===== src/rtl/led_display_package.sv =====
// Shared types and constants for the LED panel scan controller.
// Holds the scan state enum, row address width and pixel column type.
package led_display_package;

  localparam int ROW_AW     = 4;
  localparam int SHIFT_HOLD = 3;

  typedef logic [2:0] pxl_col_t;

  typedef enum logic [2:0] {
    ST_IDLE,
    ST_FETCH,
    ST_SHIFT,
    ST_BLANK,
    ST_LATCH,
    ST_DISPLAY
  } scan_state_t;

  function automatic int max3(input int a, input int b, input int c);
    int m;
    m = (a > b) ? a : b;
    return (m > c) ? m : c;
  endfunction

endpackage


===== src/rtl/led_display_oe_timer.sv =====
// DISPLAY period counter producing the on-time window and end-of-row flag.
// LED_SCAN_BRIGHTNESS_EN scales the on window by brightness_in/256.
module led_display_oe_timer
  import led_display_package::*;
#(
  parameter int ON_TIME_CYCLES = 1000
) (
  input  logic       clk_in,
  input  logic       reset_in,
  input  logic       start_in,
`ifdef LED_SCAN_BRIGHTNESS_EN
  input  logic [7:0] brightness_in,
`endif
  output logic       done_out,
  output logic       oe_n_out
);

  localparam int CW = (ON_TIME_CYCLES > 1) ? $clog2(ON_TIME_CYCLES + 1) : 1;

  logic          r_active;
  logic [CW-1:0] r_cnt;
  logic [CW-1:0] r_on;
  logic [CW-1:0] w_on;

`ifdef LED_SCAN_BRIGHTNESS_EN
  logic [39:0] w_prod;
  assign w_prod = 40'(ON_TIME_CYCLES) * 40'(brightness_in);
  assign w_on   = CW'(w_prod >> 8);
`else
  assign w_on = CW'(ON_TIME_CYCLES);
`endif

  assign done_out = r_active && (r_cnt == CW'(ON_TIME_CYCLES - 1));
  assign oe_n_out = !(r_active && (r_cnt < r_on));

  always_ff @(posedge clk_in) begin
    if (reset_in) begin
      r_active <= 1'b0;
      r_cnt    <= '0;
      r_on     <= '0;
    end else if (start_in) begin
      r_active <= 1'b1;
      r_cnt    <= '0;
      r_on     <= w_on;
    end else if (r_active) begin
      if (done_out) r_active <= 1'b0;
      else          r_cnt    <= r_cnt + CW'(1);
    end
  end

endmodule


===== src/rtl/led_display_scan_ctrl.sv =====
// HUB75-style row-pair scan sequencer: fetch, shift, blank, latch, display.
// Optional LED_SCAN_BRIGHTNESS_EN adds brightness_in PWM of the on window.
module led_display_scan_ctrl
  import led_display_package::*;
#(
  parameter int NUM_COLS       = 64,
  parameter int NUM_ROWS       = 32,
  parameter int ON_TIME_CYCLES = 1000,
  parameter int BLANK_CYCLES   = 4,
  parameter int LATCH_CYCLES   = 2
) (
  input  logic                    clk_in,
  input  logic                    reset_in,
  input  logic                    enable_in,
`ifdef LED_SCAN_BRIGHTNESS_EN
  input  logic [7:0]              brightness_in,
`endif
  output logic                    row_req_out,
  output logic [ROW_AW-1:0]       row_addr_out,
  input  logic                    row_valid_in,
  input  pxl_col_t [NUM_COLS-1:0] col_top_in,
  input  pxl_col_t [NUM_COLS-1:0] col_bot_in,
  output logic                    phy_enable_out,
  input  logic                    phy_ready_in,
  output pxl_col_t [NUM_COLS-1:0] phy_col_top_out,
  output pxl_col_t [NUM_COLS-1:0] phy_col_bot_out,
  output logic [ROW_AW-1:0]       addr_out,
  output logic                    le_out,
  output logic                    oe_n_out,
  output logic                    frame_done_out,
  output logic                    busy_out
);

  localparam int LAST_ROW = NUM_ROWS / 2 - 1;
  localparam int CNT_MAX  = max3(BLANK_CYCLES, LATCH_CYCLES, SHIFT_HOLD);
  localparam int CW       = $clog2(CNT_MAX + 1);

  scan_state_t             r_state;
  scan_state_t             w_state_nxt;
  logic [ROW_AW-1:0]       r_row;
  logic [ROW_AW-1:0]       w_row_nxt;
  logic [CW-1:0]           r_cnt;
  logic [ROW_AW-1:0]       r_addr;
  pxl_col_t [NUM_COLS-1:0] r_top;
  pxl_col_t [NUM_COLS-1:0] r_bot;
  logic                    r_frame_done;

  logic w_cnt_clr;
  logic w_capture;
  logic w_addr_load;
  logic w_disp_start;
  logic w_disp_done;
  logic w_fd_nxt;
  logic w_oe_n;

  led_display_oe_timer #(
    .ON_TIME_CYCLES(ON_TIME_CYCLES)
  ) u_oe_timer (
    .clk_in       (clk_in),
    .reset_in     (reset_in),
    .start_in     (w_disp_start),
`ifdef LED_SCAN_BRIGHTNESS_EN
    .brightness_in(brightness_in),
`endif
    .done_out     (w_disp_done),
    .oe_n_out     (w_oe_n)
  );

  always_comb begin
    w_state_nxt  = r_state;
    w_row_nxt    = r_row;
    w_cnt_clr    = 1'b0;
    w_capture    = 1'b0;
    w_addr_load  = 1'b0;
    w_disp_start = 1'b0;
    w_fd_nxt     = 1'b0;
    unique case (r_state)
      ST_IDLE: begin
        if (enable_in) begin
          w_state_nxt = ST_FETCH;
          w_row_nxt   = '0;
          w_cnt_clr   = 1'b1;
        end
      end
      ST_FETCH: begin
        if (row_valid_in) begin
          w_capture   = 1'b1;
          w_state_nxt = ST_SHIFT;
          w_cnt_clr   = 1'b1;
        end
      end
      ST_SHIFT: begin
        // Ready is only trusted once the PHY has seen the enable.
        if (r_cnt >= CW'(SHIFT_HOLD) && phy_ready_in) begin
          w_state_nxt = ST_BLANK;
          w_cnt_clr   = 1'b1;
        end
      end
      ST_BLANK: begin
        if (r_cnt == CW'(BLANK_CYCLES - 1)) begin
          w_state_nxt = ST_LATCH;
          w_cnt_clr   = 1'b1;
          w_addr_load = 1'b1;
        end
      end
      ST_LATCH: begin
        if (r_cnt == CW'(LATCH_CYCLES - 1)) begin
          w_state_nxt  = ST_DISPLAY;
          w_cnt_clr    = 1'b1;
          w_disp_start = 1'b1;
        end
      end
      ST_DISPLAY: begin
        if (w_disp_done) begin
          w_cnt_clr = 1'b1;
          if (r_row == ROW_AW'(LAST_ROW)) begin
            w_fd_nxt    = 1'b1;
            w_row_nxt   = '0;
            w_state_nxt = enable_in ? ST_FETCH : ST_IDLE;
          end else if (!enable_in) begin
            w_row_nxt   = '0;
            w_state_nxt = ST_IDLE;
          end else begin
            w_row_nxt   = r_row + ROW_AW'(1);
            w_state_nxt = ST_FETCH;
          end
        end
      end
      default: w_state_nxt = ST_IDLE;
    endcase
  end

  always_ff @(posedge clk_in) begin
    if (reset_in) begin
      r_state      <= ST_IDLE;
      r_row        <= '0;
      r_cnt        <= '0;
      r_addr       <= '0;
      r_top        <= '0;
      r_bot        <= '0;
      r_frame_done <= 1'b0;
    end else begin
      r_state      <= w_state_nxt;
      r_row        <= w_row_nxt;
      r_frame_done <= w_fd_nxt;
      if (w_cnt_clr)                 r_cnt <= '0;
      else if (r_cnt < CW'(CNT_MAX)) r_cnt <= r_cnt + CW'(1);
      if (w_addr_load) r_addr <= r_row;
      if (w_capture) begin
        r_top <= col_top_in;
        r_bot <= col_bot_in;
      end
    end
  end

  assign row_req_out     = (r_state == ST_FETCH);
  assign row_addr_out    = r_row;
  assign phy_enable_out  = (r_state == ST_SHIFT) && (r_cnt == '0);
  assign phy_col_top_out = r_top;
  assign phy_col_bot_out = r_bot;
  assign addr_out        = r_addr;
  assign le_out          = (r_state == ST_LATCH);
  assign oe_n_out        = w_oe_n || (r_state != ST_DISPLAY);
  assign frame_done_out  = r_frame_done;
  assign busy_out        = (r_state != ST_IDLE);

endmodule


===== config.mk =====
export PLATFORM = ihp-sg13g2
export DESIGN_NAME = led_display_scan_ctrl
export DESIGN_NICKNAME = d
export VERILOG_FILES = /design/src/rtl/led_display_package.sv /design/src/rtl/led_display_oe_timer.sv /design/src/rtl/led_display_scan_ctrl.sv
export SDC_FILE = /design/constraint.sdc
export NUM_CORES = 1
export LEC_CHECK = 0
export ABC_AREA = 1
export BUFFER_PORTS_ARGS = -buffer_cell sg13g2_buf_2
export CAP_MARGIN = 20
export CELL_PAD_IN_SITES_DETAIL_PLACEMENT = 1
export CELL_PAD_IN_SITES_GLOBAL_PLACEMENT = 1
export CORE_MARGIN = 22
export CORE_UTILIZATION = 35
export CTS_BUF_LIST = sg13g2_buf_4
export DETAILED_ROUTE_END_ITERATION = 10
export PLACE_DENSITY_LB_ADDON = 0.1
export SYNTH_ARGS = -nofsm -noshare
export SYNTH_HDL_FRONTEND = slang
export SYNTH_SLANG_ARGS = --single-unit

===== constraint.sdc =====
create_clock -name clk_in -period 0.9 [get_ports clk_in]
set_input_delay 0.045 -clock clk_in [delete_from_list [all_inputs] [get_ports clk_in]]
set_output_delay 0.045 -clock clk_in [all_outputs]
set_load 0.02 [all_outputs]

### After elaboration in Yosys (flattened, before gate mapping)

Index checks and enable logic that the tools add are counted.

* add/subtract/negate cells: 3
* shifts and indexed selects: 0
* equality and inequality tests: 16
* multiplexer cells: 27
* multipliers: 0
* reduce and logical (&&, ||, !) cells: 16
* bitwise logic cells: 2
* div/mod/pow operators: 0
* order comparisons: 3

Operators with widths (number)
* $mux 3: 6
* $pmux 3 s6: 1
* $mux 4: 4
* $mux 1: 14
* $add 10x1->10 const B: 1
* $eq 10x10->1 const B: 1
* $lt 10x10->1: 1
* $eq 3x2->1 const B: 3
* $pmux 4 s2: 1
* $eq 3x1->1 const B: 2
* $eq 3x3->1 const B: 2
* $logic_not 3->1: 2
* $ne 2x1->1 const B: 3
* $ne 2x2->1 const B: 3
* $pmux 1 s6: 1
* $reduce_and 6->1: 1
* $add 4x1->4 const B: 1
* $eq 4x4->1 const B: 1
* $logic_and 1x1->1: 4
* $reduce_or 2->1: 2
* $add 3x1->3 const B: 1
* $ge 3x2->1 const B: 1
* $lt 3x3->1 const B: 1
* $ne 3x3->1 const B: 1
* other kinds (8): 9

* memory bits (read-only): 0
* RAM bits: 0
* bits in latches: 0
* input port bits: 389
* register bits after elaboration: 411
* memories: 0

### Logic depth before layout (Yosys ltp)

Gate-level depths: netlist of run 1.

* depth in word-level cells: 5
* gate-level depth with buffers: 9
* depth with buffers taken out: 9

### Modules after synthesis

From an unflattened synthesis of run 1, not the netlist that was laid out.

* cell total of the unflattened synthesis: 1863
* area, all modules: 32292.7 um^2

By module, submodules not included
* led_display_scan_ctrl: instances 1, cells each 1784, area an instance 31149.6 um^2, seq. area each 19546.5 um^2
* led_display_oe_timer: instances 1, cells each 79, area an instance 1143.1 um^2, seq. area each 587.9 um^2

### Least setup slack after synthesis of run 1

No wires, ideal clock.

* path kind: reg-to-reg
* start point: register r_state[2]
* end point: register r_top, in the netlist phy_col_top_out[153]
* arrival: 0.989 ns
* clock period less this slack: 1.111 ns
* stages on the path, launching flop included: 10
* path buffers: 5
* path slack: -0.211 ns
* cells stage by stage: dfrbpq_1 -> buf_8 -> nor3_2 -> nand2_1 -> buf_4 -> buf_8 -> buf_16 -> buf_8 -> o21ai_1 -> a21oi_1

* word-level cells in the longest chain between the ends: 2

Ends and longest elaborated chain
* from (decl): RTL line led_display_scan_ctrl.sv:38 `scan_state_t r_state;`
* from (signal assigned): RTL line led_display_scan_ctrl.sv:143 `r_state <= w_state_nxt;`
* $eq 3x1->1
* net row_req_out: RTL line led_display_scan_ctrl.sv:18 `output logic row_req_out,`
* $mux 1: RTL line led_display_scan_ctrl.sv:77 `unique case (r_state)`
* to (signal assigned): RTL line led_display_scan_ctrl.sv:150 `r_top <= col_top_in;`
* to (decl): RTL line led_display_scan_ctrl.sv:44 `pxl_col_t [NUM_COLS-1:0] r_top;`

The timed path passes the listed nets, and every way through them passes these cells.
A chain may end at the register's enable or synchronous reset.

### Worst setup path after layout of run 1

* start point: register r_state[1]
* end point: register r_bot, in the netlist phy_col_bot_out[185]

* word-level cells in the longest chain between the ends: 2

Ends and longest elaborated chain
* $eq 3x1->1: RTL line led_display_scan_ctrl.sv:77
* $mux 1: RTL line led_display_scan_ctrl.sv:77
* to (signal assigned): RTL line led_display_scan_ctrl.sv:151 `r_bot <= col_bot_in;`
* to (decl): RTL line led_display_scan_ctrl.sv:45 `pxl_col_t [NUM_COLS-1:0] r_bot;`

No other way between the ends.

==> results_dict.tcl, run 1 <==
set metrics [dict create \
    min_from "col_bot_in[64]" \
    drv_cap 0 \
    antenna_left 0 \
    power.switching_mw 15.33 \
    place_inst 3223 \
    period_share 1.536 \
    core_area_um2 91740 \
    grt.busiest_layer "Metal2" \
    worst_slew_pin_slew_ns 0.2045 \
    drv_fanout 1 \
    final_area_um2 57890 \
    powerDensity_nw_per_um2 1014 \
    netlist_area_um2 32300 \
    synth.distinct_cells 28 \
    place_congestion 0.6481 \
    switching_share 0.2612 \
    grt_max_degree 17 \
    synthMuxAreaShare 0 \
    hold_viol_final 0 \
    final_core_util 0.6310 \
    comb_power_share 0.321 \
    synthXorXnorAreaFrac 0.001348 \
    antenna_found_initial 1 \
    seq_area_frac_synth 0.6233 \
    drive_above_1_share 0.3244 \
    areaGrowthSynthToFinish_pct 79.20 \
    cts_tree "done" \
    min_path_type "input port to flop" \
    fin_tns_setup_ns -148.45 \
    path_class "flop to flop" \
    synth_area_leader_cell "dfrbpq_1" \
    grt.metal3_usage 0.2048 \
    grt_pass1_vias 21410 \
    rsz0062_at_grt "true" \
    firstDrtPassIters 5 \
    nets 4164 \
    final_cell_count_no_fill 3819 \
    dp_hpwl_mm 87.97 \
    clock-root-buffer "buf_4" \
    clk_pin_slew_ns 0.05 \
    slew_viol_final 0 \
    synth.ff_latch_count 411 \
    overflow 0 \
    use_metal2 0.3427 \
    chipHeight_um 347.8 \
    reg2reg_to "phy_col_bot_out[185]" \
    postSynthCellCount 1850 \
    drt_iter0_drc 1193 \
    placed_cell_area_um2 44330 \
    start_util 0.3521 \
    io_pins 787 \
    timing.hold.ws_ns 0.09601 \
    row_count 80 \
    yosys.area_share.simple 0.02825 \
    fin_ws_ns -0.4821 \
    fmax_mhz 723.5 \
    cts_made_buffers 95 \
    failed_checks "fanout limit, setup timing" \
    cts_max_level 4 \
    clock_path_buffers 3 \
    routedWlPerCell_um 33.68 \
    rrSetupSlack_ns -0.48 \
    finalSetupViolations 462 \
    yosys_warnings 1 \
    skew_ns 0.02408 \
    metal4_usage 0.006256 \
    leakage_nw 2242 \
    drt-total-wl_mm 128.6 \
    drc 0 \
    min_period_ns 1.382 \
    worstHoldPathCells 4 \
    critical_path_peak_fanout 8 \
    synth_comb_area_leader "compound AO/OA/AOI/OAI gates" \
    tap_cells 0 \
    grt.total_usage 0.1351 \
    worstPathRequired_ns 1.30 \
    critPathArrivalTime_ns 1.78 \
    synth.area.top_cells "dfrbpq_1 62%, a21oi_1 11%, o21ai_1 11%, inv_1 6.8%, buf_4 3.0%" \
    power_mw 58.70 \
    diodes 0 \
    clock_sinks 411 \
    insertion_delay_ns 0.53 \
    dp_slack_ns -0.3758 \
    grt_pass1_wl_mm 182.0 \
    end_kind "flop" \
    postSynthAreaPerCell_um2 17.46 \
    internal_power_mw 43.36 \
    reg2reg_from "r_state[1]" \
    slew_headroom 0.9184 \
    hold_end "phy_col_bot_out[64]" \
    pwr-share-clk 0.155 \
    pwr-share-seq 0.523 \
    viasPerCell 5.231 \
    peakVddDrop_v 0.02596 \
    status "complete, but fails checks" \
    io_buffers 786 \
    r2r_cells 11 \
    synth_compound_area_frac 0.2221 \
    start_kind "flop" \
    via_count 19980 \
    die_area_um2 121000 \
    synth_top_area_frac 0.6233 \
    die_w_um 347.8 \
]
==> cells in the final DEF (no fill, tap or decap), drive strengths merged, types with 8 or more instances in the layout <==
cell type / instances
buf: 1260
inv: 450
tiehi: 411
dfrbpq: 411
a21oi: 398
o21ai: 391
dlygate4sd3: 389
nand2: 29
nor2: 22
nor3: 18
nand3: 16
nor2b: 8
==> critical path, stage by stage, from the launching register on <==
cell and delay (ns):
dfrbpq_1 0.19, buf_1 0.08, nor3_2 0.12, buf_2 0.11, nand2_2 0.09, buf_8 0.11
buf_16 0.09, buf_16 0.08, buf_16 0.08, buf_2 0.08, o21ai_1 0.16, a21oi_2 0.08
==> state kept, by name, indices dropped and copies added (netlist names) <==
register / count
row_addr_out: 4
u_oe_timer.r_on: 1
phy_col_bot_out: 192
u_oe_timer.r_active: 1
u_oe_timer.r_cnt: 10
phy_col_top_out: 192
r_state: 3
addr_out: 4
frame_done_out: 1
r_cnt: 3
==> Yosys cell counts <==
cell and n:
a21oi_1 397, a21oi_2 1, a22oi_1 1, and2_1 2, buf_1 40, buf_16 1, buf_2 7, buf_4 67
buf_8 19, dfrbpq_1 411, inv_1 405, inv_2 1, nand2_1 25, nand2_2 4, nand2b_1 4, nand3_1 16
nand3b_1 1, nand4_1 4, nor2_1 17, nor2_2 5, nor2b_1 8, nor3_1 17, nor3_2 1, nor4_1 1
o21ai_1 391, tiehi 1, xnor2_1 1, xor2_1 2
==> routing by layer <==
metal / wire length (um) / vias to the layer above
Metal5: 296 / -
Metal2: 70340 / 9729
Metal1: - / 9846
Metal4: 3488 / 8
Metal3: 54520 / 394
==> how the worst max path moves through the flow <==
stage / depth (start not counted) / slack, ns / end / startpoint
after floorplan: 9 / -0.19 / phy_col_top_out[153] / r_state[0]
after global placement: 8 / -0.32 / phy_col_bot_out[152] / r_state[0]
after global routing: 7 / -0.66 / oe_n_out / r_state[1]
final: 11 / -0.48 / phy_col_bot_out[185] / r_state[1]
after CTS: 7 / -0.48 / oe_n_out / r_state[1]
after detailed placement: 8 / -0.38 / phy_col_bot_out[134] / r_state[0]
==> layout make-up <==
type,count,area [um2]
Multi-Input combinational cell,898,8491
Fill cell,5892,33850
Clock inverter,44,252.2
Clock buffer,97,1408
Sequential cell,411,20140
Inverter,406,2221
Timing Repair Buffer,1552,22390
Tie cell,411,2983
==> power groups by stage <==
stage / registers, mW / clock network [mW] / logic, mW
after floorplan: 32.5 / 0 / 4.47
after global placement: 30.8 / 0 / 11.8
after detailed placement: 30.9 / 0 / 12.1
after CTS: 30.6 / 9.04 / 17.9
after global routing: 30.9 / 9.96 / 19.9
final: 30.7 / 9.11 / 18.9
==> cell families (layout without fill, tap and decap cells) <==
family                    Yosys count  after routing
and+or+nand+nor                   105            105
xor gates and xnor gates            3              3
other                               1            411
buffers and inverters             540           2099
AOI/OAI and AO/OA                 790            790
DFF                               411            411
==> what timing repair did <==
action / in CTS / in global routing
setup buffers: 63 / 16
hold buffers: 388 / 1
cloned: 0 / 0
endpoints found under the hold margin: 410 / 1
endpoints found under the setup margin: 809 / 809
gates resized for setup: 401 / 61
pin swaps: 106 / 98
No activity file was read; power rests on OpenSTA's default activity.
==> run 2: changes to the inputs <==
Settings changed: SKIP_CTS_REPAIR_TIMING set to 1.
==> results_dict.tcl, run 2 (synthesis results as in run 1) <==
set metrics [dict create \
    wl_metal3_mm 55.00 \
    min_period_ns 1.325 \
    critical_path_peak_fanout 4 \
    wl_metal2_mm 70.57 \
    drv_fanout 1 \
    via_count 20120 \
    dp_slack_ns -0.3758 \
    r2r_cells 11 \
    viasPerCell 5.256 \
    core_area_um2 91740 \
    worstPathRequired_ns 0.85 \
    layout_common_cells "818 x buf_2, 439 x inv_1, 411 x tiehi, 408 x dfrbpq_1, 391 x o21ai_1" \
    cts_tree "done" \
    rsz0062_at_grt "true" \
    die_w_um 347.8 \
    die_area_um2 121000 \
    fill_cells 5906 \
    slew_headroom 0.9213 \
    start_kind "flop" \
    cts_max_level 4 \
    leakage_nw 2246 \
    critPathArrivalTime_ns 1.28 \
    slew_viol_final 0 \
    fin_ws_ns -0.4251 \
    drc 0 \
    worst_slew_pin_slew_ns 0.1972 \
    overflow 0 \
    power_mw 58.60 \
    clk_pin_slew_ns 0.05 \
    reg2reg_to "phy_col_top_out[29]" \
    hold_viol_final 0 \
    period_share 1.472 \
    diodes 0 \
    insertion_delay_ns 0.52 \
    place_inst 3223 \
    metal4_length_mm 4.220 \
    min_from "col_top_in[72]" \
    clock_path_buffers 3 \
    fmax_mhz 754.7 \
    final_cell_count_no_fill 3828 \
    routedWlPerCell_um 33.92 \
    antenna_found_initial 1 \
    finalSetupViolations 450 \
    grt_max_degree 17 \
    antenna_left 0 \
    powerDensity_nw_per_um2 1014 \
    rrSetupSlack_ns -0.41 \
    failed_checks "fanout limit, setup timing" \
    place_congestion 0.6481 \
    grt_pass1_vias 18230 \
    reg2reg_from "r_state[0]" \
    hold_end "phy_col_top_out[72]" \
    path_class "flop to output port" \
    highest_layer "Metal5" \
    firstDrtPassIters 4 \
    grt_pass1_wl_mm 145.5 \
    io_buffers 786 \
    row_count 80 \
    min_path_type "input port to flop" \
    fin_tns_setup_ns -115.50 \
    clock_sinks 411 \
    status "complete, but fails checks" \
    end_kind "output port" \
    drive_above_1_share 0.3132 \
    worstHoldPathCells 4 \
    chipHeight_um 347.8 \
    skew_ns 0.02067 \
    nets 4173 \
    cts_made_buffers 95 \
    tap_cells 0 \
    peakVddDrop_v 0.02447 \
    grt.total_usage 0.1087 \
    drt-total-wl_mm 129.9 \
    areaGrowthSynthToFinish_pct 78.86 \
    io_pins 787 \
    start_util 0.3521 \
    drv_cap 0 \
    drt_iter0_drc 1254 \
    final_common_cell "buf_2" \
    dp_hpwl_mm 87.97 \
    clock-root-buffer "buf_4" \
]
run 2: cell types whose count changed in the layout (fill, tap and decap cells not counted), moves of 2 or more:
cell     change
nor2b_1      +2
nand2_2      -3
nor3_1       +3
buf_2        -9
a21oi_1     +16
buf_16       +2
a21oi_2     -16
nand2_1      +3
nor2b_2      -2
nor3_2       -3
buf_4        -3
buf_8        -6
buf_1       +24
run 2: worst max-delay path by stage:
stage,from,to,depth (start not counted)
after global routing,r_state[1],oe_n_out,7
after floorplan,r_state[0],phy_col_top_out[153],9
final,u_oe_timer.r_cnt[6],oe_n_out,6
after CTS,r_state[1],phy_enable_out,7
after detailed placement,r_state[0],phy_col_bot_out[134],8
after global placement,r_state[0],phy_col_bot_out[152],8
run 2: power by group:
part / total (mW) / switching, mW / internal, mW
logic: 18.7 / 8.96 / 9.78
registers: 30.7 / 1.35 / 29.4
clock network: 9.14 / 5.02 / 4.12
run 2: final cells by class:
type	count	area (um2)	share of cell area
clock buffers	97	1408	0.02437
clock inverters	44	252.2	0.004365
inverters	406	2228	0.03856
multi-input cells	898	8361	0.1447
flip-flops and latches	411	20140	0.3486
tie cells	411	2983	0.05163
repair buffers	1561	22410	0.3878
run 2: worst max-delay path, stage by stage (launching register included):
cell and delay (ns):
dfrbpq_1 0.19, nand3_1 0.13, nor2_2 0.13, buf_1 0.09, nand2b_1 0.06, nand4_1 0.05, buf_2 0.12
run 2: layer usage:
| layer | up-vias | global-route usage |
|---|---|---|
| Metal2 | 9794 | 0.2494 |
| Metal5 | - | 0 |
| Metal4 | 6 | 0.001538 |
| Metal3 | 466 | 0.1892 |
| Metal1 | 9854 | - |
run 2: per-stage QoR:
| stage | utilization | hold WS [ns] | area (um2) |
|---|---|---|---|
| floorplan | - | 0.1822 | 35300 |
| global placement | 0.4832 | 0.2467 | 44330 |
| detailed placement | 0.4832 | 0.2508 | 44330 |
| CTS | 0.5013 | -0.3436 | 45990 |
| global route | 0.6298 | 0.005666 | 57780 |
| finish | 0.6298 | 0.1016 | 57780 |
==> run 3: changes to the inputs <==
Settings changed: PLACE_DENSITY set to 0.79, PLACE_DENSITY_LB_ADDON 0.1 to not set.
==> results_dict.tcl, run 3 (synthesis results as in run 1) <==
set metrics [dict create \
    die_area_um2 121000 \
    skew_ns 0.02513 \
    antenna_found_initial 0 \
    path_common_cell "buf_2" \
    io_buffers 786 \
    via_count 22100 \
    areaGrowthSynthToFinish_pct 65.43 \
    critPathArrivalTime_ns 1.42 \
    insertion_delay_ns 0.53 \
    start_util 0.3521 \
    worstPathRequired_ns 0.85 \
    min_path_type "input port to flop" \
    grt_pass1_wl_mm 147.9 \
    powerDensity_nw_per_um2 1049 \
    leakage_nw 2370 \
    tap_cells 0 \
    overflow 0 \
    hold_viol_final 0 \
    io_pins 787 \
    cts_max_level 4 \
    viasPerCell 5.825 \
    path_class "flop to output port" \
    worst_slew_pin_slew_ns 0.2613 \
    drv_cap 0 \
    row_count 80 \
    antenna_left 0 \
    grt_pass1_vias 18360 \
    critical_path_peak_fanout 4 \
    status "complete, but fails checks" \
    slowest_stage "dfrbpq_2" \
    path_cells "buf_8 > inv_8 > nand3_1 > inv_1 > buf_2 > nand4_1 > buf_2" \
    clk_pin_slew_ns 0.05 \
    firstDrtPassIters 5 \
    place_congestion 0.6823 \
    slew_headroom 0.8958 \
    chipHeight_um 347.8 \
    fmax_mhz 681.8 \
    drt-total-wl_mm 149.5 \
    drt_iter0_drc 1934 \
    grt_max_degree 17 \
    cts_made_buffers 93 \
    max_stage_delay_ns 0.20 \
    clock_sinks 411 \
    rsz0062_at_grt "true" \
    dp_hpwl_mm 89.45 \
    drive_above_1_share 0.2968 \
    failed_checks "fanout limit, setup timing" \
    r2r_cells 11 \
    drv_fanout 1 \
    routedWlPerCell_um 39.40 \
    core_area_um2 91740 \
    start_kind "flop" \
    final_core_util 0.5825 \
    final_cell_count_no_fill 3794 \
    finalSetupViolations 573 \
    diodes 0 \
    drc 0 \
    fin_tns_setup_ns -127.22 \
    worstHoldPathCells 4 \
    die_w_um 347.8 \
    cts_tree "done" \
    min_period_ns 1.467 \
    nets 4140 \
    period_share 1.630 \
    clock_path_buffers 3 \
    dp_slack_ns -0.5907 \
    final_common_cell "buf_2" \
    peakVddDrop_v 0.01999 \
    layout_common_cells "842 x buf_2, 435 x inv_1, 411 x tiehi, 408 x dfrbpq_1, 397 x dlygate4sd3_1" \
    place_inst 3243 \
    end_kind "output port" \
    grt.total_usage 0.1098 \
    fin_ws_ns -0.5667 \
    slew_viol_final 0 \
    clock-root-buffer "buf_4" \
]
[run 3: worst max-delay path, delay by kind of cell, from the launching register on]
kind | cells | cell delay [ns]
flops | 1 | 0.20
simple gates | 2 | 0.29
buf+inv | 5 | 0.43
[run 3: power by group]
part           switching (mW)  internal, mW  total, mW
clock                    5.36          4.13       9.49
combinational            9.03          6.62       15.7
sequential               1.59          29.3       30.9
[run 3: per-layer routing]
layer / wire [um] / GRT usage / vias to the layer above
Metal4: 10500 / 0.0007689 / 29
Metal1: - / - / 9759
Metal2: 76240 / 0.2495 / 11130
Metal5: 263 / 0 / -
Metal3: 62470 / 0.1939 / 1180
[run 3: final cells by class]
type                       instances  area, um2
clock buffer                      97       1408
tie                              411       2983
multi-input combinational        898       8230
sequential                       411      20140
timing repair buffer            1530      18210
inverter                         406       2230
clock inverter                    41      243.1
fill                            6190      38300
[run 3: per-stage QoR]
stage	total power, mW	hold WS (ns)	cell area (um2)
floorplan	36.95	0.1822	35300
global placement	42.37	0.2465	44050
detailed placement	42.91	0.2538	44090
CTS	51.70	-0.3500	45740
global route	57.79	0.01138	53440
finish	56.08	0.1053	53440
[run 3: worst paths after layout]
path                                     startpoint              endpoint  slack (ns)
worst max register to register           r_state[2]   phy_col_bot_out[40]       -0.44
worst min-delay path                col_top_in[108]  phy_col_top_out[108]        0.11
worst min register to register  phy_col_bot_out[83]   phy_col_bot_out[83]        0.29
worst max-delay path                     r_state[1]              oe_n_out       -0.57
